--- src/rtl/interrupt_arbiter.sv ---
// Single-channel interrupt arbiter: grants one pending line, runs the ack/EOI handshake, then pulses int_clr.
// Optional macro INT_ARB_RR_EN selects round-robin arbitration; otherwise the lowest index wins.
module interrupt_arbiter #(
    parameter int WIDTH    = 31,
    parameter int IDW      = 5,
    parameter int HOLD_CYC = 2
) (
    input  logic             clk,
    input  logic             rst,
    input  logic [WIDTH-1:0] int_line,
    input  logic             irq_ack,
    input  logic             irq_eoi,
    output logic             irq,
    output logic [IDW-1:0]   irq_id,
    output logic [WIDTH-1:0] int_clr,
    output logic             busy
);

    typedef enum logic [2:0] {IDLE, REQ, SVC, CLR, HOLD} state_t;

    state_t           state, state_n;
    logic             irq_n;
    logic [IDW-1:0]   irq_id_n;
    logic [WIDTH-1:0] int_clr_n;
    logic [3:0]       cnt, cnt_n;
    logic [IDW-1:0]   winner;
    logic [IDW-1:0]   search_start;

    // First set bit found scanning upward from start, wrapping at WIDTH-1.
    function automatic logic [IDW-1:0] pick(input logic [WIDTH-1:0] lines,
                                            input logic [IDW-1:0]   start);
        logic [IDW-1:0]   w;
        logic             found;
        logic [WIDTH-1:0] sh;
        int               idx;
        w     = '0;
        found = 1'b0;
        for (int i = 0; i < WIDTH; i++) begin
            idx = int'(start) + i;
            if (idx >= WIDTH) idx = idx - WIDTH;
            sh = lines >> idx;
            if (!found && sh[0]) begin
                w     = IDW'(idx);
                found = 1'b1;
            end
        end
        return w;
    endfunction

`ifdef INT_ARB_RR_EN
    logic [IDW-1:0] ptr, ptr_n;
    assign search_start = ptr;
`else
    assign search_start = '0;
`endif

    assign winner = pick(int_line, search_start);

    always_comb begin
        state_n   = state;
        irq_n     = irq;
        irq_id_n  = irq_id;
        int_clr_n = '0;
        cnt_n     = cnt;
`ifdef INT_ARB_RR_EN
        ptr_n     = ptr;
`endif
        case (state)
            IDLE: begin
                if (|int_line) begin
                    irq_id_n = winner;
                    irq_n    = 1'b1;
                    state_n  = REQ;
                end
            end
            REQ: begin
                // Ack takes precedence over a simultaneous withdraw.
                if (irq_ack) begin
                    irq_n   = 1'b0;
                    state_n = SVC;
                end else if (!int_line[irq_id]) begin
                    irq_n   = 1'b0;
                    state_n = IDLE;
                end
            end
            SVC: begin
                if (irq_eoi) begin
                    int_clr_n = WIDTH'(1) << irq_id;
                    state_n   = CLR;
`ifdef INT_ARB_RR_EN
                    ptr_n     = (irq_id == IDW'(WIDTH - 1)) ? '0 : irq_id + 1'b1;
`endif
                end
            end
            CLR: begin
                cnt_n   = 4'(HOLD_CYC);
                state_n = HOLD;
            end
            HOLD: begin
                // Gives the source time to drop its stale pending flag before rearbitration.
                cnt_n = cnt - 4'd1;
                if (cnt_n == 4'd0) state_n = IDLE;
            end
            default: state_n = IDLE;
        endcase
    end

    always_ff @(posedge clk) begin
        if (rst) begin
            state   <= IDLE;
            irq     <= 1'b0;
            irq_id  <= '0;
            int_clr <= '0;
            busy    <= 1'b0;
            cnt     <= '0;
`ifdef INT_ARB_RR_EN
            ptr     <= '0;
`endif
        end else begin
            state   <= state_n;
            irq     <= irq_n;
            irq_id  <= irq_id_n;
            int_clr <= int_clr_n;
            busy    <= (state_n != IDLE);
            cnt     <= cnt_n;
`ifdef INT_ARB_RR_EN
            ptr     <= ptr_n;
`endif
        end
    end

endmodule

--- config.mk ---
export PLATFORM = ihp-sg13g2
export DESIGN_NAME = interrupt_arbiter
export DESIGN_NICKNAME = d
export VERILOG_FILES = /design/src/rtl/interrupt_arbiter.sv
export SDC_FILE = /design/constraint.sdc
export NUM_CORES = 1
export LEC_CHECK = 0
export BUFFER_PORTS_ARGS = -buffer_cell sg13g2_buf_2
export CORE_UTILIZATION = 54
export CTS_CLUSTER_DIAMETER = 60
export CTS_CLUSTER_SIZE = 6
export DETAILED_ROUTE_END_ITERATION = 8
export GPL_ROUTABILITY_DRIVEN = 0
export MAX_ROUTING_LAYER = Metal4
export PLACE_DENSITY = 0.81
export SYNTH_ARGS = -nofsm -noshare
export SYNTH_HDL_FRONTEND = slang
export SYNTH_SLANG_ARGS = --single-unit
--- constraint.sdc ---
create_clock -name clk -period 1.4 [get_ports clk]
set_input_delay 0.14 -clock clk [delete_from_list [all_inputs] [get_ports clk]]
set_output_delay 0.14 -clock clk [all_outputs]
set_load 0.02 [all_outputs]
# Word level (Yosys, flattened, before mapping)
# Index checks and enable logic that the tools add are counted.
# totals
reg_bits,45
in_bits,35
output_inout_bits,38
# classes
add_sub_neg,1
n_lt_le_gt_ge,1
n_eq_ne,6
shifts,1
muxes,73
n_bitwise,2
reduce_logical,69
# op_table
op,count
$mux W5,29
$mux W1,35
$reduce_or A31 Y1,1
$shl A1 B5 Y31 const A,1
$logic_and A1 B1 Y1,30
$logic_not A1 Y1,30
$mux W3,5
$pmux W3 S5,1
$pmux W4 S2,1
$eq A3 B2 Y1 const B,2
$lt A5 B6 Y1 const B,1
$bmux W1 S5,1
$logic_not A4 Y1,1
$reduce_bool A2 Y1,2
$sub A4 B1 Y4 const B,1
$eq A3 B1 Y1 const B,1
$eq A3 B3 Y1 const B,1
$logic_not A3 Y1,1
$ne A3 B3 Y1 const B,1
$reduce_and A3 Y1,1
$reduce_bool A3 Y1,1
$reduce_or A3 Y1,1
$ne A2 B2 Y1 const B,1
$not A1 Y1,2
other kinds (2),2

# Logic depth before layout (Yosys ltp)
# Gate-level depths: netlist of run 1.
# depth
ltp_word,91
depth_mapped,8
depth_no_buf,6

# Worst setup path after synthesis of run 1
# Ideal clock, no wire load.
# synth_path
path_kind,register to register
startpoint,register irq_id[0]
endpoint,register busy
arrival_ps,1134
path_slack_ps,141
path_stages_with_launch,9
period_less_slack_ps,1259
cell_sequence,dfrbpq_1 -> buf_2 -> buf_2 -> mux2_1 -> mux4_1 -> a21oi_1 -> o21ai_1 -> nand4_1 -> nand3_1
# synth_via
elab_chain_cells,6
# synth_rtl
item,line_no,rtl
"start, declared",14,"output logic [IDW-1:0] irq_id,"
"start signal, assigned",122,irq_id <= irq_id_n;
$bmux W1 S5,81,end else if (!int_line[irq_id]) begin
$mux W1 (not written as such),81,
$mux W3,81,
$mux W3,78,if (irq_ack) begin
$pmux W3 S5,68,case (state)
$reduce_bool A3 Y1,124,busy <= (state_n != IDLE);
"end signal, assigned",124,
"end, declared",16,output logic busy
# No other way between the ends. The select of a mux whose other input is x is not followed.
# A chain may end at the register's enable or synchronous reset.

# Final worst setup path of run 1
# Ends and elaborated chain as after synthesis.

==> reports/metrics.cfg, run 1 <==
[logic_synthesis]
synth_cell_type_count = 33
seq_area_frac_synth = 0.486
synth_common_cells = nor2_1 (51), dfrbpq_1 (45), o21ai_1 (21)
syn_inst = 275
synth_xor_area_frac = 0
synth-seq-cells = 45
synth_area_leaders = dfrbpq_1 (49%), nor2_1 (8.2%), mux4_1 (5.0%)
synth_most_common_cell = nor2_1
syn_avg_cell_area_um2 = 16.5
yosysWarnings = 1
synth-main-ff-cell = dfrbpq_1
synth-simple-area-share = 0.288
synth_comb_area_leader = simple AND/OR/NAND/NOR gates
muxShareOfSynthArea = 0.0824
synth_compound_area_frac = 0.0984
synth_top_area_frac = 0.486
yosys.area.top_type = dfrbpq_1
synth_area_um2 = 4540

[drt]
routedWlPerCell_um = 21.1
drt_iter0_drc = 133
drcViolationCount = 0
routed_wl_um = 8680
dr_total_vias = 2282
vias_per_cell = 5.54
drtPass1Iterations = 4
ant_nets = 0

[global_route]
grt_pass1_wl_um = 13500
antenna_found_initial = 0
grt_pass1_vias = 2222
grt_start_max_net_pins = 9
grt_util_all_layers = 0.103
grt_overflow = 0

[finish]
fin_area_um2 = 5690
insertedDiodeCount = 0
drive_above_1_share = 0.228
fin_util = 0.718
synthToLayoutAreaGrowth_pct = 25.4
layout.nets = 446

[setup_path]
r2r_end = busy
path_max_fanout = 8
critPathLaunch = irq_id[0]
cp-endpoint = busy
critPathArrivalTime_ns = 1.33
reg2reg_setup_slack_ns = 0.18
cp.required_ns = 1.50
crit_path_start_kind = flip-flop
r2r_cells = 7
r2r-start = irq_id[0]
critical_path_class = reg2reg
endpoint_kind = flip-flop

[pwr]
p_sw_w = 0.000566
p_seq_frac = 0.643
intPower_w = 0.00230
netSwitchingFraction = 0.197
cellPowerDensity_nw_per_um2 = 504
clockPowerShare = 0.178
pwr-share-comb = 0.180
peakVddDrop_mv = 3.56
leakage_nw = 166

[run]
cap_violations = 0

[floorplanning]
die_h_um = 127
dieWidth_um = 127
start_util = 0.572
io_pins = 73
n_tap_cell = 0
dieArea_um2 = 16000
placementRows = 23
core_um2 = 7930

[sta]
hold_ws_ns = 0.0928
fin_worst_skew_ns = 0.00404
slew_headroom = 0.878
maxSlewViolCount = 0
tightestPinTransition_ns = 0.305
drv_fanout = 0
period_share = 0.873
hold_viol = 0
setup_viol = 0
rsz0062_at_grt = false
period_minus_slack_ns = 1.22
max_freq_mhz = 818
tns_ns = 0

[hold_path]
worstHoldPathType = in2reg
holdPathStages = 2

[status]
status = completed

[cts]
cts_root_buffer = buf_4
clock_sinks = 45
cts_tree = built
postCtsSetupRepairBufs = 0
cts.path.max_buffers = 2
numCtsBuffers = 9
clk_pin_slew_ns = 0.04
ctsHtreeMaxLevel = 3
postCtsHoldBufs = 0
clk_latency_ns = 0.22
cts.repair.resized = 0

[placement]
port_buffers = 72
post-dp-hpwl_um = 7180
dpl_cell_area_um2 = 5540

## through the flow
| stage | instances | power, W | setup slack (ns) |
|---|---|---|---|
| detailed placement | 400 | 0.00237 | 0.0886 |
| CTS | 412 | 0.00288 | 0.178 |
| global placement | 400 | 0.00237 | 0.113 |
| global route | 412 | 0.00298 | 0.0740 |
| floorplan | 319 | 0.00223 | 0.141 |
| finish | 412 | 0.00287 | 0.178 |
## worst min-delay path by stage
stage | from | end | slack [ns]
after floorplan | rst | cnt[1] | 0.26
after global placement | rst | irq_id[4] | 0.32
after detailed placement | cnt[3] | cnt[3] | 0.31
after CTS | rst | irq_id[4] | 0.08
after global routing | rst | irq_id[4] | 0.07
final | rst | irq_id[4] | 0.09
## registers in the layout, indices dropped and copies added, names as in the netlist
signal,flops
busy,1
cnt,4
int_clr,31
irq,1
irq_id,5
state,3
## final cells by class
class,count,area [um2]
clock buffers,9,131
repair buffers,91,804
fillers,393,2240
flip-flops and latches,45,2200
tie cells,45,327
multi-input cells,204,2130
clock inverters,3,16.3
inverters,15,81.6
## cell usage in the layout, fill, tap and decap left out, types with 7 or more instances in the layout
cell / n
nand2b_1: 10
nor2b_1: 9
a21oi_1: 20
o21ai_1: 21
buf_4: 10
nor4_1: 9
tiehi: 45
nor3_1: 12
mux2_1: 8
buf_2: 75
nand3_1: 7
inv_1: 18
buf_1: 15
dfrbpq_1: 45
nand2_1: 16
nor2_1: 51
## power groups by stage
| stage | clock network (W) | registers [W] | logic (W) |
|---|---|---|---|
| finish | 0.000509 | 0.00184 | 0.000515 |
| global route | 0.000575 | 0.00184 | 0.000563 |
| CTS | 0.000527 | 0.00184 | 0.000511 |
| detailed placement | 0 | 0.00186 | 0.000510 |
| global placement | 0 | 0.00186 | 0.000503 |
| floorplan | 0 | 0.00187 | 0.000364 |
## kinds of logic after synthesis
| logic type | Yosys count |
|---|---|
| buffers and inverters | 25 |
| flip-flops | 45 |
| other | 1 |
| AO/OA/AOI/OAI | 47 |
| multiplexers | 14 |
| AND/OR/NAND/NOR | 143 |
## routing by layer
metal   vias up  track usage  routed length, um
Metal3       47        0.113               3760
Metal4        0     0.000890                178
Metal5        -            -                  0
Metal2     1009        0.192               4740
Metal1     1226            -                  -
## critical path, stage by stage (launching register included)
cell      delay, ns
dfrbpq_1       0.23
buf_4          0.16
mux2_1         0.17
mux4_1         0.21
a21oi_1        0.10
o21ai_1        0.07
nand4_1        0.08
nand3_1        0.08
Note: power is estimated with default switching activity, not from simulation.
==> inputs of run 2 (changes only) <==
- SETUP_SLACK_MARGIN: default -> 0.5
==> run 2 against run 1 <==
Against the previous run:
- register-to-register slack better by 0.08 ns
- clock power is 9.8% higher
- sequential power hardly changed
- final cell count is 10% higher
- total power is 8.5% higher
- worst setup slack better by 0.080 ns
- sequential share of layout area is 5.1 points lower
- die area stayed put
- fmax is 7.0% higher
- combinational power is 38% higher
==> reports/metrics.cfg, run 2 (synthesis gave the netlist of run 1 again) <==
[drt]
dr_total_vias = 2468
routedWlPerCell_um = 21.8
vias_per_cell = 5.44
drt_iter0_drc = 158
routed_wl_um = 9900
drcViolationCount = 0
ant_nets = 0
drtPass1Iterations = 4

[finish]
fillers = 289
drive_above_1_share = 0.350
reg_top3 = int_clr: 31 flops, irq_id: 5 flops, cnt: 4 flops
final_cell_mix = buf_2 (73), tiehi (45), dfrbpq_1 (40), buf_1 (36), nor2_1 (33)
layout.nets = 484
regMostFlops = int_clr
largest_reg_flops = 31
synthToLayoutAreaGrowth_pct = 45.0
insertedDiodeCount = 0
final_common_cell = buf_2

[global_route]
grt_start_max_net_pins = 9
grt_overflow = 0
grt_util_all_layers = 0.113
grt_pass1_vias = 2418
antenna_found_initial = 0
grt_pass1_wl_um = 14600

[floorplanning]
die_h_um = 127
placementRows = 23
start_util = 0.572
dieWidth_um = 127
core_um2 = 7930
io_pins = 73
dieArea_um2 = 16000
n_tap_cell = 0

[cts]
clock_sinks = 45
cts_root_buffer = buf_4
cts.path.max_buffers = 2
clk_latency_ns = 0.23
numCtsBuffers = 9
cts_tree = built
postCtsHoldBufs = 0
clk_pin_slew_ns = 0.05
ctsHtreeMaxLevel = 3

[sta]
rsz0062_at_grt = true
period_minus_slack_ns = 1.14
period_share = 0.816
tns_ns = 0
fin_worst_skew_ns = 0.00507
tightestPinTransition_ns = 0.229
setup_viol = 0
drv_fanout = 0
max_freq_mhz = 875
hold_viol = 0
maxSlewViolCount = 0
slew_headroom = 0.909

[setup_path]
path_max_fanout = 3
critPathArrivalTime_ns = 1.25
cp.required_ns = 1.51
crit_path_start_kind = flip-flop
endpoint_kind = flip-flop
critical_path_class = reg2reg

[placement]
port_buffers = 72
post-dp-hpwl_um = 7080

[pwr]
peakVddDrop_mv = 4.44
cellPowerDensity_nw_per_um2 = 472
total_power_w = 0.00311
leakage_nw = 138

[run]
cap_violations = 0

[status]
status = completed

[hold_path]
worstHoldPathType = in2reg

[run 2: cell count changes in the layout (fill, tap and decap cells not counted), moves of 4 or more]
cell	previous run	this run
nor4_1	9	5
nor4_2	3	7
nor2_2	0	18
dfrbpq_1	45	40
buf_1	15	36
buf_4	10	15
nor3_2	0	9
nor3_1	12	3
dfrbpq_2	0	5
nor2_1	51	33
buf_8	0	16
[run 2: metrics by stage]
step,instance area [um2],hold slack [ns],setup WS (ns),util,cells
after floorplan,4920,0.260,0.238,-,319
after global placement,5540,0.318,0.130,0.699,397
after detailed placement,5540,0.310,0.106,0.699,397
after CTS,6120,0.0837,0.276,0.772,435
after global routing,6580,0.0753,0.159,0.830,454
final,6580,0.0939,0.257,0.830,454
[run 2: power by group]
group          internal [W]  total [W]  switching, W
sequential          0.00181    0.00184     0.0000334
combinational      0.000383   0.000709      0.000326
clock              0.000275   0.000559      0.000284
[run 2: repair_timing]
| action | 4_1_cts | 5_1_grt |
|---|---|---|
| setup buffers | 22 | 19 |
| pin swaps | 17 | 24 |
| endpoints found under the setup margin | 47 | 48 |
| resized for setup | 34 | 47 |
[run 2: final cells by class]
type	count	area, um2	share of cell area
multi-input combinational	204	2330	0.354
clock inverter	3	16.3	0.00248
clock buffer	13	160	0.0243
inverter	15	85.3	0.0130
sequential	45	2210	0.336
tie	45	327	0.0496
timing repair buffer	129	1450	0.220
[run 2: routing by layer]
| layer | vias to the layer above | GRT usage | wire length [um] |
|---|---|---|---|
| Metal1 | 1313 | - | - |
| Metal2 | 1072 | 0.210 | 5360 |
| Metal3 | 83 | 0.124 | 4050 |
| Metal4 | 0 | 0.00119 | 489 |
| Metal5 | - | - | 0 |
[run 2: path summary, 6_finish.rpt]
path	cells past startpoint	slack (ns)	start	end
setup / recovery	7	0.26	irq_id[0]	busy
hold / removal	2	0.09	rst	irq_id[4]
setup reg to reg	7	0.26	irq_id[0]	busy
hold reg to reg	2	0.33	cnt[3]	cnt[3]
[run 2: critical path: stages (launching register included)]
cell,delay [ns]
dfrbpq_2,0.21
buf_2,0.10
mux2_1,0.13
mux4_1,0.18
nand3_1,0.09
nand2_1,0.07
nand4_1,0.16
nand3_1,0.08
